The PDK used here is ASAP7 with modified .lib files: the timing, capacitance and power values were changed, while the .lef, .gds and wire RC files are unchanged. All results below are for the modified .lib, and differ from what the original PDK gives.

--- src/rtl/rx_frame_pkg.sv ---
// Shared constants and FSM state encoding for the UART RX frame controller.
// S_CSUM exists only when RX_FRAME_CHECKSUM_EN is defined.
package rx_frame_pkg;

    localparam logic [7:0]  SYNC_BYTE          = 8'hA5;
    localparam int unsigned DEFAULT_WORD_BYTES = 4;

    typedef enum logic [2:0] {
        S_IDLE  = 3'd0,
        S_ADDR  = 3'd1,
        S_LEN   = 3'd2,
        S_DATA  = 3'd3,
`ifdef RX_FRAME_CHECKSUM_EN
        S_CSUM  = 3'd4,
`endif
        S_FLUSH = 3'd5
    } state_t;

endpackage

--- src/rtl/rx_frame_ctrl_packer.sv ---
// rx_word_packer: collects payload bytes into a word, first byte at the LSB.
// word_data is valid combinationally in the cycle word_done is high.
module rx_word_packer
    import rx_frame_pkg::*;
#(
    parameter int unsigned DATA_SIZE  = 8,
    parameter int unsigned WORD_BYTES = DEFAULT_WORD_BYTES
) (
    input  logic                            clk_in,
    input  logic                            rst_in,
    input  logic                            clear,
    input  logic                            load,
    input  logic [DATA_SIZE-1:0]            byte_data,
    output logic                            word_done,
    output logic [WORD_BYTES*DATA_SIZE-1:0] word_data
);

    localparam int unsigned CNT_W = (WORD_BYTES > 1) ? $clog2(WORD_BYTES) : 1;

    logic [CNT_W-1:0] cnt;

    assign word_done = load && (cnt == CNT_W'(WORD_BYTES - 1));

    always_ff @(posedge clk_in or posedge rst_in) begin
        if (rst_in) begin
            cnt <= '0;
        end else if (clear) begin
            cnt <= '0;
        end else if (load) begin
            cnt <= word_done ? '0 : cnt + CNT_W'(1);
        end
    end

    generate
        if (WORD_BYTES > 1) begin : g_shift
            localparam int unsigned HOLD_W = (WORD_BYTES - 1) * DATA_SIZE;
            logic [HOLD_W-1:0] hold;

            // Bytes enter at the top and walk down, so the oldest lands at the LSB.
            always_ff @(posedge clk_in or posedge rst_in) begin
                if (rst_in) begin
                    hold <= '0;
                end else if (load && !word_done) begin
                    hold <= HOLD_W'({byte_data, hold} >> DATA_SIZE);
                end
            end

            assign word_data = {byte_data, hold};
        end else begin : g_single
            assign word_data = byte_data;
        end
    endgenerate

endmodule

--- src/rtl/rx_frame_ctrl.sv ---
// Frame decoder: SYNC, ADDR, LEN, payload words -> single-entry valid/ready buffer.
// Optional trailing XOR checksum byte enabled by RX_FRAME_CHECKSUM_EN.
module rx_frame_ctrl
    import rx_frame_pkg::*;
#(
    parameter int unsigned DATA_SIZE  = 8,
    parameter int unsigned WORD_BYTES = DEFAULT_WORD_BYTES,
    parameter int unsigned ADDR_WIDTH = 8
) (
    input  logic                            clk_in,
    input  logic                            rst_in,
    input  logic [DATA_SIZE-1:0]            byte_in,
    input  logic                            byte_valid_in,
    output logic [WORD_BYTES*DATA_SIZE-1:0] word_out,
    output logic [ADDR_WIDTH-1:0]           addr_out,
    output logic                            word_valid_out,
    input  logic                            word_ready_in,
    output logic                            frame_done_out,
    output logic                            error_out,
    output logic                            busy_out
);

    localparam int unsigned WORD_W = WORD_BYTES * DATA_SIZE;

    state_t                state;
    logic [ADDR_WIDTH-1:0] addr_cnt;
    logic [DATA_SIZE-1:0]  len_cnt;
`ifdef RX_FRAME_CHECKSUM_EN
    logic [DATA_SIZE-1:0]  csum;
`endif

    logic              transfer;
    logic              is_sync;
    logic              pack_load;
    logic              pack_clear;
    logic              word_done;
    logic [WORD_W-1:0] word_next;

    assign transfer   = word_valid_out && word_ready_in;
    assign is_sync    = (byte_in == DATA_SIZE'(SYNC_BYTE));
    assign pack_load  = (state == S_DATA) && byte_valid_in;
    assign pack_clear = (state != S_DATA);
    assign busy_out   = (state != S_IDLE);

    rx_word_packer #(
        .DATA_SIZE (DATA_SIZE),
        .WORD_BYTES(WORD_BYTES)
    ) u_packer (
        .clk_in   (clk_in),
        .rst_in   (rst_in),
        .clear    (pack_clear),
        .load     (pack_load),
        .byte_data(byte_in),
        .word_done(word_done),
        .word_data(word_next)
    );

    always_ff @(posedge clk_in or posedge rst_in) begin
        if (rst_in) begin
            state          <= S_IDLE;
            addr_cnt       <= '0;
            len_cnt        <= '0;
            word_out       <= '0;
            addr_out       <= '0;
            word_valid_out <= 1'b0;
            frame_done_out <= 1'b0;
            error_out      <= 1'b0;
`ifdef RX_FRAME_CHECKSUM_EN
            csum           <= '0;
`endif
        end else begin
            frame_done_out <= 1'b0;
            error_out      <= 1'b0;
            // Cleared first so a word landing in the same cycle as a transfer re-sets it.
            if (transfer) begin
                word_valid_out <= 1'b0;
            end

            case (state)
                S_IDLE: begin
                    if (byte_valid_in && is_sync) begin
                        state <= S_ADDR;
                    end
                end
                S_ADDR: begin
                    if (byte_valid_in) begin
                        addr_cnt <= ADDR_WIDTH'(byte_in);
`ifdef RX_FRAME_CHECKSUM_EN
                        csum     <= byte_in;
`endif
                        state    <= S_LEN;
                    end
                end
                S_LEN: begin
                    if (byte_valid_in) begin
                        if (byte_in == '0) begin
                            error_out <= 1'b1;
                            state     <= S_IDLE;
                        end else begin
                            len_cnt <= byte_in;
`ifdef RX_FRAME_CHECKSUM_EN
                            csum    <= csum ^ byte_in;
`endif
                            state   <= S_DATA;
                        end
                    end
                end
                S_DATA: begin
                    if (byte_valid_in) begin
`ifdef RX_FRAME_CHECKSUM_EN
                        csum <= csum ^ byte_in;
`endif
                        if (word_done) begin
                            if (word_valid_out && !word_ready_in) begin
                                error_out <= 1'b1;
                                state     <= S_IDLE;
                            end else begin
                                word_out       <= word_next;
                                addr_out       <= addr_cnt;
                                word_valid_out <= 1'b1;
                                addr_cnt       <= addr_cnt + ADDR_WIDTH'(1);
                                len_cnt        <= len_cnt - DATA_SIZE'(1);
                                if (len_cnt == DATA_SIZE'(1)) begin
`ifdef RX_FRAME_CHECKSUM_EN
                                    state <= S_CSUM;
`else
                                    state <= S_FLUSH;
`endif
                                end
                            end
                        end
                    end
                end
`ifdef RX_FRAME_CHECKSUM_EN
                S_CSUM: begin
                    if (byte_valid_in) begin
                        if (byte_in == csum) begin
                            state <= S_FLUSH;
                        end else begin
                            error_out <= 1'b1;
                            state     <= S_IDLE;
                        end
                    end
                end
`endif
                S_FLUSH: begin
                    if (!word_valid_out) begin
                        frame_done_out <= 1'b1;
                        state          <= S_IDLE;
                    end
                end
                default: state <= S_IDLE;
            endcase
        end
    end

endmodule

--- config.mk ---
export PLATFORM = asap7
export DESIGN_NAME = rx_frame_ctrl
export DESIGN_NICKNAME = d
export VERILOG_FILES = /design/src/rtl/rx_frame_pkg.sv /design/src/rtl/rx_frame_ctrl_packer.sv /design/src/rtl/rx_frame_ctrl.sv
export SDC_FILE = /design/constraint.sdc
export NUM_CORES = 1
export LEC_CHECK = 0
export BUFFER_PORTS_ARGS = -buffer_cell BUFx2_ASAP7_75t_R
export CORE_MARGIN = 1
export CORE_UTILIZATION = 40
export CORNER = TC
export DETAILED_ROUTE_END_ITERATION = 8
export GPL_ROUTABILITY_DRIVEN = 0
export PLACE_DENSITY = 0.68
export SLEW_MARGIN = 15
export SYNTH_ARGS = -nofsm -noshare
export SYNTH_HDL_FRONTEND = slang
export SYNTH_HIERARCHICAL = 1
export SYNTH_MINIMUM_KEEP_SIZE = 0
export SYNTH_SLANG_ARGS = --single-unit
export TC_NLDM_LIB_FILES = /design/modified/asap7sc7p5t_AO_RVT_TT_nldm_211120.lib /design/modified/asap7sc7p5t_INVBUF_RVT_TT_nldm_220122.lib /design/modified/asap7sc7p5t_OA_RVT_TT_nldm_211120.lib /design/modified/asap7sc7p5t_SIMPLE_RVT_TT_nldm_211120.lib /design/modified/asap7sc7p5t_SEQ_RVT_TT_nldm_220123.lib
--- constraint.sdc ---
# times in ps, capacitances in fF
create_clock -name clk_in -period 320 [get_ports clk_in]
set_clock_uncertainty 5 [all_clocks]
set_input_delay 16 -clock clk_in [delete_from_list [all_inputs] [get_ports clk_in]]
set_output_delay 16 -clock clk_in [all_outputs]
set_load 5 [all_outputs]
--- asap7_excerpts/config.mk ---
# Excerpt of asap7/config.mk
# A value set with ?= is a default, which the design's own settings replace.
export DONT_USE_CELLS          = *x1p*_ASAP7* *xp*_ASAP7*
export DONT_USE_CELLS          += SDF* ICG*
export IO_PLACER_H             ?= M4
export IO_PLACER_V             ?= M5
export MIN_ROUTING_LAYER       ?= M2
export MIN_CLK_ROUTING_LAYER   ?= M4
export MAX_ROUTING_LAYER       ?= M7
--- asap7_excerpts/tech.lef ---
# Excerpt of asap7/lef/asap7_tech_1x_201209.lef
LAYER M1
  TYPE ROUTING ;
  DIRECTION VERTICAL ;
  PITCH 0.036 ;
  WIDTH 0.018 ;
END M1
LAYER M2
  TYPE ROUTING ;
  DIRECTION HORIZONTAL ;
  WIDTH 0.018 ;
  PITCH 0.045 0.036 ;
END M2
LAYER M3
  TYPE ROUTING ;
  DIRECTION VERTICAL ;
  PITCH 0.036 ;
  WIDTH 0.018 ;
END M3
LAYER M4
  TYPE ROUTING ;
  DIRECTION HORIZONTAL ;
  PITCH 0.048 ;
  WIDTH 0.024 ;
END M4
LAYER M5
  TYPE ROUTING ;
  DIRECTION VERTICAL ;
  PITCH 0.048 ;
  WIDTH 0.024 ;
END M5
LAYER M6
  TYPE ROUTING ;
  DIRECTION HORIZONTAL ;
  PITCH 0.064 ;
  WIDTH 0.032 ;
END M6
LAYER M7
  TYPE ROUTING ;
  DIRECTION VERTICAL ;
  PITCH 0.064 ;
  WIDTH 0.032 ;
  TYPE ROUTING ;
  DIRECTION VERTICAL ;
END M7
# Excerpt of asap7/lef/asap7sc7p5t_28_R_1x_220121a.lef
SITE asap7sc7p5t
  CLASS CORE ;
  SIZE 0.054 BY 0.270 ;
END asap7sc7p5t
--- asap7_excerpts/setRC.tcl ---
# Excerpt of asap7/setRC.tcl
# Resistance in kohm and capacitance in fF, per um of wire. Final timing uses extracted values instead.
set_layer_rc -layer M2 -resistance 4.62311E-02 -capacitance 1.84542E-01
set_layer_rc -layer M3 -resistance 3.63251E-02 -capacitance 1.53955E-01
set_layer_rc -layer M4 -resistance 2.03083E-02 -capacitance 1.89434E-01
set_layer_rc -layer M5 -resistance 1.93005E-02 -capacitance 1.71593E-01
set_layer_rc -layer M6 -resistance 1.18619E-02 -capacitance 1.76146E-01
set_layer_rc -layer M7 -resistance 1.25311E-02 -capacitance 1.47030E-01
set_wire_rc -signal -resistance 3.23151E-02 -capacitance 1.73323E-01
set_wire_rc -clock -resistance 5.13971E-02 -capacitance 1.44549E-01
--- asap7_excerpts/modified/cells.lib ---
/* modified .lib (not the original values) */
/* An excerpt, not the whole library; the values are the modified ones that the flow read. It holds,
   for a selection of cell families, the type with the most total area after synthesis of run 1.
   Some cells of the worst setup path after synthesis of run 1 are included. Some of that path's
   arcs have their delay table, with only the index points near the path's slews and loads. Further
   tables are examples, with their first few index points only. Units and nominal conditions, the
   same in each file, are given once. Everything else is left out. */
/* /design/modified/asap7sc7p5t_AO_RVT_TT_nldm_211120.lib (modified) */
library (asap7sc7p5t_AO_RVT_TT_nldm_211120) {
  delay_model : table_lookup;
  capacitive_load_unit (1,ff);
  leakage_power_unit : "1pW";
  time_unit : "1ps";
  voltage_unit : "1V";
  nom_voltage : 0.7;
  lu_table_template (delay_template_7x7_x1) {
    variable_1 : input_net_transition;
    variable_2 : total_output_net_capacitance;
  }
  power_lut_template (power_template_7x7_x1) {
    variable_1 : input_transition_time;
    variable_2 : total_output_net_capacitance;
  }
  cell (AO21x1_ASAP7_75t_R) {
    area : 0.08748;
    leakage_power () {
      value : 112.84;
    }
    pin (Y) {
      direction : output;
      function : "(A1 * A2) + (B)";
      timing () {
        related_pin : "A1";
        timing_sense : positive_unate;
        timing_type : combinational;
        cell_rise (delay_template_7x7_x1) {
          index_1 ("5, 10");
          index_2 ("0.72, 1.44, 2.88");
          values ( \
            "14.6408, 17.5144, 22.7361", \
            "15.6136, 18.4858, 23.7027" \
          );
        }
      }
      internal_power () {
        related_pin : "B";
        when : "(!A1 * !A2)";
        rise_power (power_template_7x7_x1) {
          index_1 ("5, 10, 20");
          index_2 ("0.72, 1.44, 2.88");
          values ( \
            "0.104104, 0.10828, 0.111698", \
            "0.0998194, 0.103759, 0.107303", \
            "0.0956211, 0.0989415, 0.103414" \
          );
        }
      }
    }
    pin (A1) {
      direction : input;
      capacitance : 0.695031;
    }
    pin (A2) {
      direction : input;
      capacitance : 0.712525;
    }
    pin (B) {
      direction : input;
      capacitance : 0.713421;
    }
  }
}
/* /design/modified/asap7sc7p5t_INVBUF_RVT_TT_nldm_220122.lib (modified) */
library (asap7sc7p5t_INVBUF_RVT_TT_nldm_211120) {
  lu_table_template (delay_template_7x7_x1) {
    variable_1 : input_net_transition;
    variable_2 : total_output_net_capacitance;
  }
  cell (BUFx2_ASAP7_75t_R) {
    area : 0.0729;
    leakage_power () {
      value : 139.155;
    }
    pin (Y) {
      direction : output;
      function : "A";
    }
    pin (A) {
      direction : input;
      capacitance : 0.560993;
    }
  }
  cell (BUFx3_ASAP7_75t_R) {
    area : 0.08748;
    pin (Y) {
      direction : output;
      function : "A";
      timing () {
        related_pin : "A";
        timing_sense : positive_unate;
        timing_type : combinational;
        cell_rise (delay_template_7x7_x1) {
          index_1 ("10, 20, 40");
          index_2 ("5.76, 11.52");
          values ( \
            "20.638, 27.4977", \
            "23.4561, 30.2422", \
            "28.1267, 34.9984" \
          );
        }
      }
    }
    pin (A) {
      direction : input;
      capacitance : 0.661069;
    }
  }
  cell (INVx1_ASAP7_75t_R) {
    area : 0.04374;
    leakage_power () {
      value : 58.321;
    }
    pin (Y) {
      direction : output;
      function : "!A";
      timing () {
        related_pin : "A";
        timing_sense : negative_unate;
        timing_type : combinational;
        cell_rise (delay_template_7x7_x1) {
          index_1 ("5, 10");
          index_2 ("0.72, 1.44");
          values ( \
            "4.69686, 6.69205", \
            "5.91556, 7.89881" \
          );
        }
      }
    }
    pin (A) {
      direction : input;
      capacitance : 0.663323;
    }
  }
}
/* /design/modified/asap7sc7p5t_OA_RVT_TT_nldm_211120.lib (modified) */
library (asap7sc7p5t_OA_RVT_TT_nldm_211120) {
  lu_table_template (delay_template_7x7_x1) {
    variable_1 : input_net_transition;
    variable_2 : total_output_net_capacitance;
  }
  power_lut_template (power_template_7x7_x1) {
    variable_1 : input_transition_time;
    variable_2 : total_output_net_capacitance;
  }
  cell (OA21x2_ASAP7_75t_R) {
    area : 0.10206;
    leakage_power () {
      value : 225.834;
    }
    pin (Y) {
      direction : output;
      function : "(A1 * B) + (A2 * B)";
      timing () {
        related_pin : "A2";
        timing_sense : positive_unate;
        timing_type : combinational;
        cell_rise (delay_template_7x7_x1) {
          index_1 ("10, 20, 40");
          index_2 ("1.44, 2.88, 5.76");
          values ( \
            "13.8341, 16.1486, 20.1554", \
            "15.8013, 18.137, 22.1399", \
            "19.1885, 21.5561, 25.5888" \
          );
        }
      }
      internal_power () {
        related_pin : "B";
        when : "(!A1 * A2)";
        rise_power (power_template_7x7_x1) {
          index_1 ("5, 10");
          index_2 ("1.44, 2.88, 5.76");
          values ( \
            "0.120142, 0.125948, 0.131839", \
            "0.117581, 0.123212, 0.129253" \
          );
        }
      }
    }
    pin (A1) {
      direction : input;
      capacitance : 0.626793;
    }
    pin (A2) {
      direction : input;
      capacitance : 0.660927;
    }
    pin (B) {
      direction : input;
      capacitance : 0.647099;
    }
  }
}
/* /design/modified/asap7sc7p5t_SIMPLE_RVT_TT_nldm_211120.lib (modified) */
library (asap7sc7p5t_SIMPLE_RVT_TT_nldm_211120) {
  lu_table_template (delay_template_7x7_x1) {
    variable_1 : input_net_transition;
    variable_2 : total_output_net_capacitance;
  }
  cell (AND2x2_ASAP7_75t_R) {
    area : 0.08748;
    leakage_power () {
      value : 100.357;
    }
    pin (Y) {
      direction : output;
      function : "(A * B)";
    }
    pin (A) {
      direction : input;
      capacitance : 0.570325;
    }
    pin (B) {
      direction : input;
      capacitance : 0.62106;
    }
  }
  cell (AND3x1_ASAP7_75t_R) {
    area : 0.08748;
    pin (Y) {
      direction : output;
      function : "(A * B * C)";
      timing () {
        related_pin : "C";
        timing_sense : positive_unate;
        timing_type : combinational;
        cell_rise (delay_template_7x7_x1) {
          index_1 ("10, 20");
          index_2 ("0.72, 1.44");
          values ( \
            "29.1413, 33.632", \
            "31.243, 35.722" \
          );
        }
      }
    }
    pin (A) {
      direction : input;
      capacitance : 0.695911;
    }
    pin (B) {
      direction : input;
      capacitance : 0.652558;
    }
    pin (C) {
      direction : input;
      capacitance : 0.651702;
    }
  }
  cell (NAND2x1_ASAP7_75t_R) {
    area : 0.08748;
    leakage_power () {
      value : 75.7255;
    }
    pin (Y) {
      direction : output;
      function : "(!A) + (!B)";
      timing () {
        related_pin : "A";
        timing_sense : negative_unate;
        timing_type : combinational;
        cell_rise (delay_template_7x7_x1) {
          index_1 ("5, 10");
          index_2 ("0.72, 1.44");
          values ( \
            "7.05643, 9.07208", \
            "8.2229, 10.3047" \
          );
        }
      }
    }
    pin (A) {
      direction : input;
      capacitance : 1.41596;
    }
    pin (B) {
      direction : input;
      capacitance : 1.41617;
    }
  }
  cell (NOR2x1_ASAP7_75t_R) {
    area : 0.08748;
    leakage_power () {
      value : 91.9103;
    }
    pin (Y) {
      direction : output;
      function : "(!A * !B)";
    }
    pin (A) {
      direction : input;
      capacitance : 1.04141;
    }
    pin (B) {
      direction : input;
      capacitance : 1.05787;
    }
  }
  cell (NOR2x2_ASAP7_75t_R) {
    area : 0.1458;
    pin (Y) {
      direction : output;
      function : "(!A * !B)";
      timing () {
        related_pin : "A";
        timing_sense : negative_unate;
        timing_type : combinational;
        cell_rise (delay_template_7x7_x1) {
          index_1 ("10, 20, 40");
          index_2 ("1.44, 2.88");
          values ( \
            "7.87097, 9.96566", \
            "9.5827, 11.9223", \
            "11.8673, 14.6759" \
          );
        }
      }
    }
    pin (A) {
      direction : input;
      capacitance : 2.00802;
    }
    pin (B) {
      direction : input;
      capacitance : 2.13286;
    }
  }
  cell (OR2x2_ASAP7_75t_R) {
    area : 0.08748;
    leakage_power () {
      value : 139.673;
    }
    pin (Y) {
      direction : output;
      function : "(A) + (B)";
      timing () {
        related_pin : "A";
        timing_sense : positive_unate;
        timing_type : combinational;
        cell_rise (delay_template_7x7_x1) {
          index_1 ("5, 10");
          index_2 ("1.44, 2.88, 5.76");
          values ( \
            "12.8962, 15.2477, 19.4543", \
            "14.1258, 16.4884, 20.697" \
          );
        }
      }
    }
    pin (A) {
      direction : input;
      capacitance : 0.592859;
    }
    pin (B) {
      direction : input;
      capacitance : 0.609294;
    }
  }
  cell (TIEHIx1_ASAP7_75t_R) {
    area : 0.04374;
    leakage_power () {
      value : 1.13111;
    }
    pin (H) {
      direction : output;
      function : "1";
    }
  }
  cell (XOR2x2_ASAP7_75t_R) {
    area : 0.16038;
    leakage_power () {
      value : 198.615;
    }
    pin (Y) {
      direction : output;
      function : "(A * !B) + (!A * B)";
      timing () {
        related_pin : "A";
        timing_sense : positive_unate;
        timing_type : combinational;
        when : "!B";
        cell_rise (delay_template_7x7_x1) {
          index_1 ("5, 10, 20");
          index_2 ("1.44, 2.88");
          values ( \
            "25.3091, 29.6014", \
            "26.6344, 30.9238", \
            "29.092, 33.3613" \
          );
        }
      }
    }
    pin (A) {
      direction : input;
      capacitance : 0.966879;
    }
    pin (B) {
      direction : input;
      capacitance : 1.02063;
    }
  }
}
/* /design/modified/asap7sc7p5t_SEQ_RVT_TT_nldm_220123.lib (modified) */
library (asap7sc7p5t_SEQ_RVT_TT_nldm_220123) {
  lu_table_template (delay_template_7x7) {
    variable_1 : input_net_transition;
    variable_2 : total_output_net_capacitance;
  }
  power_lut_template (passive_power_template_7x1) {
    variable_1 : input_transition_time;
  }
  cell (DFFASRHQNx1_ASAP7_75t_R) {
    area : 0.37908;
    leakage_power () {
      value : 285.669;
    }
    pin (QN) {
      direction : output;
      function : "IQN";
      timing () {
        related_pin : "CLK";
        timing_sense : non_unate;
        timing_type : rising_edge;
        cell_fall (delay_template_7x7) {
          index_1 ("5, 10, 20");
          index_2 ("0.72, 1.44, 2.88");
          values ( \
            "43.9457, 48.8317, 56.4615", \
            "45.3834, 50.2806, 57.9141", \
            "48.2036, 53.1022, 60.7372" \
          );
        }
      }
    }
    pin (CLK) {
      direction : input;
      capacitance : 0.615656;
      internal_power () {
        when : "(!D * !RESETN * !SETN * !QN)";
        rise_power (passive_power_template_7x1) {
          index_1 ("5, 10, 20");
          values ( \
            "0.160208, 0.158465, 0.155537" \
          );
        }
      }
    }
    pin (D) {
      direction : input;
      capacitance : 0.747033;
    }
    pin (RESETN) {
      direction : input;
      capacitance : 0.983921;
    }
    pin (SETN) {
      direction : input;
      capacitance : 1.43567;
    }
    ff (IQN,IQNN) {
      clear : "!SETN";
      clocked_on : "CLK";
      next_state : "!D";
      preset : "!RESETN";
    }
  }
}
Results with the modified .lib:
# --- Word-level counts from Yosys, hierarchy flattened ---
# Cells that the tools add are included.
op_classes:
  n_addsub: 3
  mul: 0
  n_div: 0
  n_lt_le_gt_ge: 0
  eq_ne: 17
  n_shift: 0
  n_mux: 37
  n_bitwise: 1
  n_reduce_logical: 18
op_table:
  columns: ["cell", "count"]
  rows:
  - ["two-way mux 8 bit", 9]
  - ["one-hot mux 8 bit (2 select lines)", 2]
  - ["two-way mux 3 bit", 8]
  - ["one-hot mux 3 bit (5 select lines)", 1]
  - ["!= test 2 bit (second input constant)", 7]
  - ["two-way mux 1 bit", 12]
  - ["adder 8 x 1 -> 8 bit (second input constant)", 1]
  - ["equality test 8 x 1 -> 1 bit (second input constant)", 1]
  - ["equality test 8 bit (second input constant)", 1]
  - ["zero test 8 bit", 1]
  - ["two-way mux 2 bit", 4]
  - ["subtractor 8 x 1 -> 8 bit (second input constant)", 1]
  - ["AND reduction 7 bit", 1]
  - ["equality test 3 x 2 -> 1 bit (second input constant)", 2]
  - ["logical AND 1 bit", 6]
  - ["AND reduction 6 bit", 1]
  - ["nonzero test 2 bit", 3]
  - ["AND reduction 5 bit", 1]
  - ["AND reduction 4 bit", 1]
  - ["equality test 3 x 1 -> 1 bit (second input constant)", 1]
  - ["equality test 3 bit (second input constant)", 1]
  - ["zero test 3 bit", 1]
  - ["!= test 3 x 1 -> 1 bit (second input constant)", 1]
  - ["!= test 3 x 2 -> 1 bit (second input constant)", 1]
  - ["7 further kinds", 8]
word_totals:
  reg_bits: 88
  latch_bits: 0
  ram_bits: 0
  romBits: 0
  input_bits: 12
  out_inout_bits: 44
  word_cells: 86
  memories: 0

# --- Longest topological paths before layout ---
# Gate-level depths: netlist of run 1.
logic_depth:
  word_depth: 6
  depth_mapped: 13
  depth_no_buf: 8

# --- Cells and area by module ---
# The synthesis of run 1 kept the hierarchy.
modules_own_cells:
  columns: ["mod", "n_inst", "cells_each", "area_each_um2", "seq_area_each_um2"]
  rows:
  - ["rx_frame_ctrl", 1, 343, 47.997, 23.503]
  - ["rx_word_packer", 1, 121, 17.788, 9.856]

# --- Least setup slack after synthesis of run 1 ---
# Ideal clock, no wire load.
synth_timing:
  path_type: "flip-flop to flip-flop"
  startpoint: "register state[0]"
  endpoint: "register addr_out[0]"
  setup_ps: 15.4
  t_arrival_ps: 344.3
  t_required_ps: 299.6
  path_slack_ps: -44.7
  stages_incl_launch_ff: 11
  path_buffers: 4
  period_less_slack_ps: 364.7
  cell_sequence: "DFFASRHQNx1 -> BUFx6f -> NOR2x2 -> AND3x1 -> BUFx3 -> BUFx2 -> AND3x4 -> AND2x2 -> AND2x4 -> BUFx3 -> OA21x2"
synth_via:
  elab_chain_cells: 4
synth_rtl:
  columns: ["element", "line", "source"]
  rows:
  - ["start: declaration", "rx_frame_ctrl.sv:25", "state_t state;"]
  - ["start signal: assignment", "rx_frame_ctrl.sv:60", "state <= S_IDLE;"]
  - ["start signal: assignment", "rx_frame_ctrl.sv:82", "state <= S_ADDR;"]
  - ["start signal: assignment", "rx_frame_ctrl.sv:91", "state <= S_LEN;"]
  - ["equality test 3 x 2 -> 1 bit", "rx_frame_ctrl.sv:41", "assign pack_load = (state == S_DATA) && byte_valid_in;"]
  - ["logical AND 1 bit", "rx_frame_ctrl.sv:41", null]
  - ["via pack_load", "rx_frame_ctrl.sv:34", "logic pack_load;"]
  - ["logical AND 1 bit", "rx_frame_ctrl_packer.sv:22", "assign word_done = load && (cnt == CNT_W'(WORD_BYTES - 1));"]
  - ["via word_done", "rx_frame_ctrl.sv:36", "logic word_done;"]
  - ["AND reduction 4 bit (no source line)", null, null]
  - ["end signal: assignment", "rx_frame_ctrl.sv:119", "addr_out <= addr_cnt;"]
  - ["end: declaration", "rx_frame_ctrl.sv:15", "output logic [ADDR_WIDTH-1:0] addr_out,"]
# The timed path passes the listed nets, and every way through them passes these cells.
# A chain may end at the register's enable or synchronous reset.

# --- Worst setup path in the final report of run 1 ---
layout_timing:
  startpoint: "register state[0]"
  endpoint: "register len_cnt[4]"
layout_via:
  elab_chain_cells: 5
  word_cells_on_any_way: 12
  classes_between: "eq/ne (7); mux (1); reduce/logical (4)"
layout_rtl:
  columns: ["element", "line", "source"]
  rows:
  - ["equality test 3 x 2 -> 1 bit", "rx_frame_ctrl.sv:41", null]
  - ["logical AND 1 bit", "rx_frame_ctrl.sv:41", null]
  - ["logical AND 1 bit", "rx_frame_ctrl_packer.sv:22", null]
  - ["via word_done", "rx_frame_ctrl.sv:36", null]
  - ["!= test 2 x 1 -> 1 bit (no source line)", null, null]
  - ["AND reduction 6 bit (no source line)", null, null]
  - ["end signal: assignment", "rx_frame_ctrl.sv:100", "len_cnt <= byte_in;"]
  - ["end signal: assignment", "rx_frame_ctrl.sv:122", "len_cnt <= len_cnt - DATA_SIZE'(1);"]
  - ["end: declaration", "rx_frame_ctrl.sv:27", "logic [DATA_SIZE-1:0] len_cnt;"]
# The timed path passes the listed nets, and every way through them passes these cells.

# --- Use of the excerpt's cells after synthesis of run 1 ---
synth_cell_usage:
  columns: ["cell_type", "count", "area_um2"]
  rows:
  - ["DFFASRHQNx1", 88, 33.359]
  - ["OA21x2", 71, 7.246]
  - ["AO21x1", 55, 4.811]
  - ["INVx1", 85, 3.718]
  - ["NAND2x1", 30, 2.624]
  - ["BUFx2", 22, 1.604]
  - ["OR2x2", 14, 1.225]
  - ["NOR2x1", 8, 0.700]
  - ["AND2x2", 7, 0.612]
  - ["AND3x1", 7, 0.612]
  - ["BUFx3", 5, 0.437]
  - ["XOR2x2", 1, 0.160]
  - ["NOR2x2", 1, 0.146]
  - ["TIEHIx1", 2, 0.087]
  - ["other types (22)", 68, 8.442]
  - ["total", 464, 65.785]

# --- Cell delays on the worst setup path before layout of run 1 ---
# Ideal clock, no wire load.
synth_launch:
  path_type: "flip-flop to flip-flop"
  launch_clock_arrival_ps: 0.0
synth_path_arcs:
  columns: ["cell_type", "arc", "edge_in_out", "input_transition_ps", "fanout", "output_load_fF", "arc_delay_ps", "t_out_ps"]
  rows:
  - ["DFFASRHQNx1", "CLK to QN", "rise to fall", 0.0, 1, 1.26, 46.2, 46.2]
  - ["BUFx6f", "A to Y", "fall to fall", 22.0, 9, 7.84, 22.1, 68.3]
  - ["NOR2x2", "A to Y", "fall to rise", 12.0, 2, 1.81, 8.8, 77.1]
  - ["AND3x1", "C to Y", "rise to rise", 13.4, 1, 0.66, 29.5, 106.6]
  - ["BUFx3", "A to Y", "rise to rise", 14.9, 9, 7.09, 23.6, 130.2]
  - ["BUFx2", "A to Y", "rise to rise", 21.6, 14, 11.72, 38.2, 168.4]
  - ["AND3x4", "C to Y", "rise to rise", 47.5, 5, 3.78, 44.2, 212.5]
  - ["AND2x2", "A to Y", "rise to rise", 20.3, 9, 7.42, 43.8, 256.4]
  - ["AND2x4", "B to Y", "rise to rise", 44.7, 7, 9.15, 43.7, 300.1]
  - ["BUFx3", "A to Y", "rise to rise", 30.8, 10, 8.11, 28.8, 328.9]
  - ["OA21x2", "A2 to Y", "rise to rise", 24.4, 1, 0.75, 15.4, 344.3]
synth_capture:
  t_arrival_ps: 344.3
  t_required_ps: 299.6
  path_slack_ps: -44.7

Results with the modified .lib:
==> results.txt, run 1 <==
Outcome -> finished, final reports clean
Mapped Cells -> 464
Final worst path period share -> 95.97%
Ant. Diodes -> 0
Chip height -> 14.82 µm
CP arrival -> 346 ps
DP Worst Slack -> 19.07 ps
Sequential share of the synthesized area -> 50.71%
Congestion Overflow GR -> 0
CP startpoint kind -> flip-flop
TritonCTS clock tree -> built
Logic pwr share -> 40.9%
P_leak -> 0.06062 µW
Achievable frequency -> 3.256 GHz
Sw frac -> 52.26%
Synth unique cells -> 36
PortBufs -> 55
Area post-placement -> 74.45 µm²
Worst setup EP type -> flip-flop
Int Pwr -> 426.2 µW
Crit Path Class -> reg -> reg
Ys flop type -> DFFASRHQNx1
Total GRT Usage -> 7.471%
Final hold vios -> 0
Top post-synthesis cells by area -> DFFASRHQNx1 (51%), OA21x2 (11%), AO21x1 (7.3%)
Headroom to the max-slew limit -> 40.16%
Max-cap violations -> 0
Detail Route Antenna Nets -> 0
Top-count cell post-synth -> DFFASRHQNx1
Setup_tns -> 0 ps
Min cycle time layout -> 307.1 ps
Largest net degree at the start of global routing -> 42
Core box area -> 162.4 µm²
Setup slack, reg-to-reg -> 13 ps
WP data required -> 359 ps
Layout cell share with drive strength beyond 1 -> 34.30%
Number of remaining DRC errors -> 0
Hpwl dp -> 895.5 µm
Detail Route M4 WL -> 123 µm
Max Slew Vio Count -> 0
Post-synthesis register bit count -> 88
Unrepaired setup endpoints after global routing -> false
Psw -> 466.5 µW
Vias in the first global route -> 4,326
Top cell type's share of synthesized area -> 50.71%
WL/cell -> 1.835 µm
Finish-stage setup viols -> 0
Pwr Total -> 892.7 µW
Die area -> 219.8 µm²
M3 WL -> 669 µm
Yosys top cell by area -> DFFASRHQNx1
Clock buffer depth -> 2
Fin area -> 78.34 µm²
Hold Path Class -> in -> reg
Via count -> 4,643
I/O Pins -> 56
Postcts setup bufs -> 0
CTS clk-pin slew, worst paths -> 29 ps
Min-delay src -> byte_in[7]
Async set-reset flop share out of synthesis -> 100.0%
WL M2 -> 474 µm
FF-to-FF Start -> state[0]$_DFFE_PP0P_
Syn Area/Cell -> 0.1418 µm²
Synth cell count leaders -> DFFASRHQNx1 (88), INVx1 (85), OA21x2 (71)
Final worst slack -> 12.89 ps
Synthesis Warnings -> 33
Hold EP -> word_out[31]$_DFFE_PP0P_
RR Endpoint -> len_cnt[4]$_DFFE_PP0P_
CTS Root Cell -> BUFx4
First-pass GRT wire length -> 2134 µm
Initial Utilization -> 40.51%
Worst-margin pin slew -> 191.5 ps
Max rail drop VDD -> 3.000 mV
Row count -> 47
Mean number of vias per cell -> 6.494
# clock sinks -> 88
H-tree Lvls -> 3
Power per cell area -> 11,400 nW/µm²
Total wire length -> 1312 µm
Later-pin clock latency in the skew report -> 60 ps
TritonRoute pass-1 iters -> 3
Area of the mapped netlist -> 65.79 µm²
CP max FO -> 15
Clock Power Share -> 24.6%
CTS Buf Count -> 9
Post-layout nets -> 628
DRT iter0 DRCs -> 178
Cells on Worst Hold Path -> 4
Chip width -> 14.82 µm
Layout Area Growth over Synthesis -> 19.08%
Worst Reg-to-Reg Cells -> 8
Part of the power in registers -> 34.6%
metrics by stage:
step	hold WS (ps)	util, %	std cells
after floorplan	15.59	-	550
after global placement	40.12	45.84	677
after detailed placement	39.95	45.84	677
after CTS	2.413	48.24	715
after global routing	1.508	48.24	715
final	4.864	48.24	715
cells by family (layout without fill, tap and decap cells):
group,after synthesis,in the layout,share of synthesized area (%)
xor+xnor,1,1,0.2438
simple gates,88,88,12.81
buf+inv,121,192,10.68
flops,88,88,50.71
other cells,2,88,0.1330
compound gates,164,164,25.42
per-layer routing:
layer  track usage (%)  vias up  part of all wire [%]
M3               15.26      301                    51
M7                   0        -                     0
M5               2.733        0                   3.4
M2               16.53     2578                    36
M1                   -     1717                     -
M4               2.010       47                   9.4
M6                   0        0                     0
sequential cells by signal, indices dropped and copies added (netlist names):
register               flops
word_out                  32
u_packer/g_shift.hold     24
addr_cnt                   8
addr_out                   8
len_cnt                    8
state                      3
u_packer/cnt               2
error_out                  1
frame_done_out             1
word_valid_out             1
final cells by class:
| cell class | count | area [µm²] |
|---|---|---|
| fill | 840 | 84.07 |
| sequential | 88 | 33.36 |
| multi-input combinational | 253 | 25.37 |
| timing repair buffer | 88 | 6.809 |
| inverter | 88 | 3.922 |
| tie | 88 | 3.849 |
| tap | 94 | 2.741 |
| clock buffer | 12 | 1.531 |
| clock inverter | 4 | 0.7582 |
cells in the final DEF, fill, tap and decap left out, types with 2 or more instances in the layout:
master,count
DFFASRHQNx1,88
TIEHIx1,88
INVx1,84
BUFx2,77
OA21x2,71
AO21x1,55
NAND2x1,30
OR2x2,14
AO22x1,11
BUFx4,9
NOR2x1,8
OAI21x1,8
BUFx3,8
AND3x1,7
AOI21x1,7
AND2x2,6
AND4x1,6
OR3x1,6
OA211x2,5
BUFx6f,4
AND2x4,3
INVx2,3
OR4x1,3
AO32x1,3
INVx8,3
BUFx12f,2
power groups by stage:
| stage | logic [µW] | clock network [µW] | registers, µW |
|---|---|---|---|
| after global routing | 384 | 233 | 315 |
| final | 365 | 219 | 309 |
| after floorplan | 345 | 0 | 291 |
| after CTS | 363 | 223 | 308 |
| after detailed placement | 357 | 0 | 313 |
| after global placement | 352 | 0 | 311 |
critical path: stages (launching register included):
cell	delay (ps)
DFFASRHQNx1	63
NOR2x2	12
AND3x1	37
AND3x4	43
OR2x2	15
AND4x1	35
OA211x2	38
OA211x2	23
AO221x1	17
worst max-delay path by stage:
| stage | start | endpoint | slack, ps |
|---|---|---|---|
| after detailed placement | state[0]$_DFFE_PP0P_ | len_cnt[4]$_DFFE_PP0P_ | 19 |
| after floorplan | state[0]$_DFFE_PP0P_ | len_cnt[7]$_DFFE_PP0P_ | -19 |
| after global routing | state[1]$_DFFE_PP0P_ | len_cnt[4]$_DFFE_PP0P_ | 6 |
| after global placement | state[1]$_DFFE_PP0P_ | len_cnt[4]$_DFFE_PP0P_ | 23 |
| after CTS | state[0]$_DFFE_PP0P_ | len_cnt[4]$_DFFE_PP0P_ | 15 |
| final | state[0]$_DFFE_PP0P_ | len_cnt[4]$_DFFE_PP0P_ | 13 |
timing repair:
action	in CTS	in global routing
hold buffers	22	0
endpoints found under the hold margin	77	0
gates resized for setup	0	0
(Power assumes the default switching activity.)
==> run 2: changes to the inputs <==
CAP_MARGIN = 40   (was not set)
CORE_UTILIZATION = 53   (was 40)
PLACE_DENSITY = 0.84   (was 0.68)
Results with the modified .lib:
==> run 2 against run 1 <==
  * Critical path depth unchanged
  * Register-to-register slack about the same
  * Clock power about the same
  * First-iteration DRC count down 26%
  * Critical path type unchanged
==> results.txt, run 2 (same netlist as run 1, synthesis figures left out) <==
Achievable frequency -> 3.243 GHz (-0.40%)
Clock buffer depth -> 2 (unchanged)
DP Worst Slack -> 19.31 ps (+0.2405 ps)
Congestion Overflow GR -> 0 (unchanged)
Cells on Worst Hold Path -> 4 (unchanged)
Total GRT Usage -> 9.042% (+1.6 points)
Headroom to the max-slew limit -> 39.05% (-1.1 points)
TritonCTS clock tree -> built
Via count -> 4,710 (+1.4%)
Biggest register -> word_out
Later-pin clock latency in the skew report -> 60 ps (about the same)
Hpwl dp -> 856.4 µm (-4.4%)
CP arrival -> 348 ps (+2 ps)
Max Slew Vio Count -> 0 (unchanged)
Detail Route Antenna Nets -> 0 (unchanged)
Fin util -> 65.70% (+17 points)
I/O Pins -> 56 (unchanged)
Post-layout nets -> 630 (+0.32%)
Layout Area Growth over Synthesis -> 19.39%
Final hold vios -> 0 (unchanged)
DRT iter0 DRCs -> 131 (-26%)
Final worst slack -> 11.65 ps (-1.241 ps)
P_leak -> 0.06090 µW (+0.47%)
First-pass GRT wire length -> 2066 µm (-3.2%)
Core box area -> 119.6 µm² (-26%)
Ant. Diodes -> 0 (unchanged)
Setup slack, reg-to-reg -> 12 ps (about the same)
RR Endpoint -> len_cnt[4]$_DFFE_PP0P_
Number of remaining DRC errors -> 0 (unchanged)
Unrepaired setup endpoints after global routing -> false
Finish-stage setup viols -> 0 (unchanged)
Layout cell share with drive strength beyond 1 -> 34.51% (+0.21 points)
Largest register FFs -> 32 (unchanged)
Worst-margin pin slew -> 195.0 ps (+3.541 ps)
Chip width -> 13.14 µm (-11%)
Largest net degree at the start of global routing -> 44 (+4.8%)
H-tree Lvls -> 3 (unchanged)
Most frequent cells in the layout -> DFFASRHQNx1 (88), TIEHIx1 (88), INVx1 (84)
Detail Route M4 WL -> 121 µm (-1.6%)
Die area -> 172.7 µm² (-21%)
Min cycle time layout -> 308.4 ps (+1.241 ps)
CTS Root Cell -> BUFx4
WL/cell -> 1.799 µm (-1.9%)
CP max FO -> 15 (unchanged)
Max rail drop VDD -> 4.711 mV (+57%)
Largest regs -> word_out: 32 flops, u_packer/g_shift.hold: 24 flops
PortBufs -> 55 (unchanged)
Row count -> 40 (-15%)
Postcts setup bufs -> 0 (unchanged)
Crit path from -> state[1]$_DFFE_PP0P_
Initial Utilization -> 55.02% (+15 points)
Crit Path Class -> reg -> reg
Total wire length -> 1265 µm (-3.6%)
# clock sinks -> 88 (unchanged)
Chip height -> 13.14 µm (-11%)
Mean number of vias per cell -> 6.700 (+3.2%)
FF-to-FF Start -> state[1]$_DFFE_PP0P_
Crit path capture -> len_cnt[4]$_DFFE_PP0P_
WL M2 -> 434 µm (-8.4%)
Worst Reg-to-Reg Cells -> 8 (unchanged)
M3 WL -> 661 µm (-1.2%)
Hold Path Class -> in -> reg
WP data required -> 360 ps (about the same)
Worst setup EP type -> flip-flop
Final worst path period share -> 96.36% (+0.39 points)
CTS clk-pin slew, worst paths -> 31 ps (+2 ps)
Max-cap violations -> 0 (unchanged)
Outcome -> finished, final reports clean
CP startpoint kind -> flip-flop
Vias in the first global route -> 4,396 (+1.6%)
CTS Buf Count -> 9 (unchanged)
Power per cell area -> 11,400 nW/µm² (about the same)
Pwr Total -> 895.4 µW (+0.30%)
TritonRoute pass-1 iters -> 4 (+1)
-- run 2: repair_timing --
item                      in CTS  in global routing
hold endpoints to repair      93                  4
gates resized for setup        0                  0
hold buffers                  22                  2
-- run 2: worst min-delay path by stage --
stage | startpoint | end
3_3_place_gp | byte_in[4] | word_out[28]$_DFFE_PP0P_
5_1_grt | byte_in[0] | len_cnt[0]$_DFFE_PP0P_
3_5_place_dp | byte_in[6] | word_out[30]$_DFFE_PP0P_
2_1_floorplan | byte_in[2] | addr_cnt[2]$_DFFE_PP0P_
6_report | byte_in[0] | len_cnt[0]$_DFFE_PP0P_
4_1_cts | byte_in[3] | u_packer/g_shift.hold[19]$_DFFE_PP0P_
-- run 2: through the flow --
| step | cell area [µm²] | hold slack, ps | TNS [ps] | instances |
|---|---|---|---|---|
| finish | 78.54 | 3.317 | 0 | 703 |
| floorplan | 69.74 | 15.59 | -161.3 | 550 |
| global route | 78.54 | 1.457 | 0 | 703 |
| CTS | 78.40 | 0.3082 | 0 | 701 |
| detailed placement | 74.15 | 40.43 | 0 | 663 |
| global placement | 74.01 | 40.06 | 0 | 662 |
-- run 2: final cells by class --
cell class,count,area [µm²]
sequential,88,33.36
fill,597,41.01
multi-input combinational,253,25.37
timing repair buffer,90,7.071
tie,88,3.849
clock inverter,4,1.108
clock buffer,12,1.531
tap,80,2.333
inverter,88,3.922
-- run 2: report_power, final --
| part | internal [µW] | leakage (µW) | switching [µW] |
|---|---|---|---|
| sequential | 220 | 0.0139 | 89.4 |
| combinational | 141 | 0.0442 | 228 |
| clock | 66.3 | 0.00283 | 151 |
-- run 2: critical path, cell delays in order (launching register included) --
cell and delay (ps):
DFFASRHQNx1 63, NOR2x2 12, AND3x1 38, AND3x4 43
OR2x2 16, AND4x1 35, OA211x2 38, OA211x2 22
AO221x1 17
-- run 2: per-layer routing --
metal	global-route usage (%)	share of wire [%]	vias up
M7	0	0	-
M6	0	0	0
M5	3.355	3.6	0
M4	2.124	9.6	57
M3	18.78	52	323
M2	19.97	34	2609
M1	-	-	1721
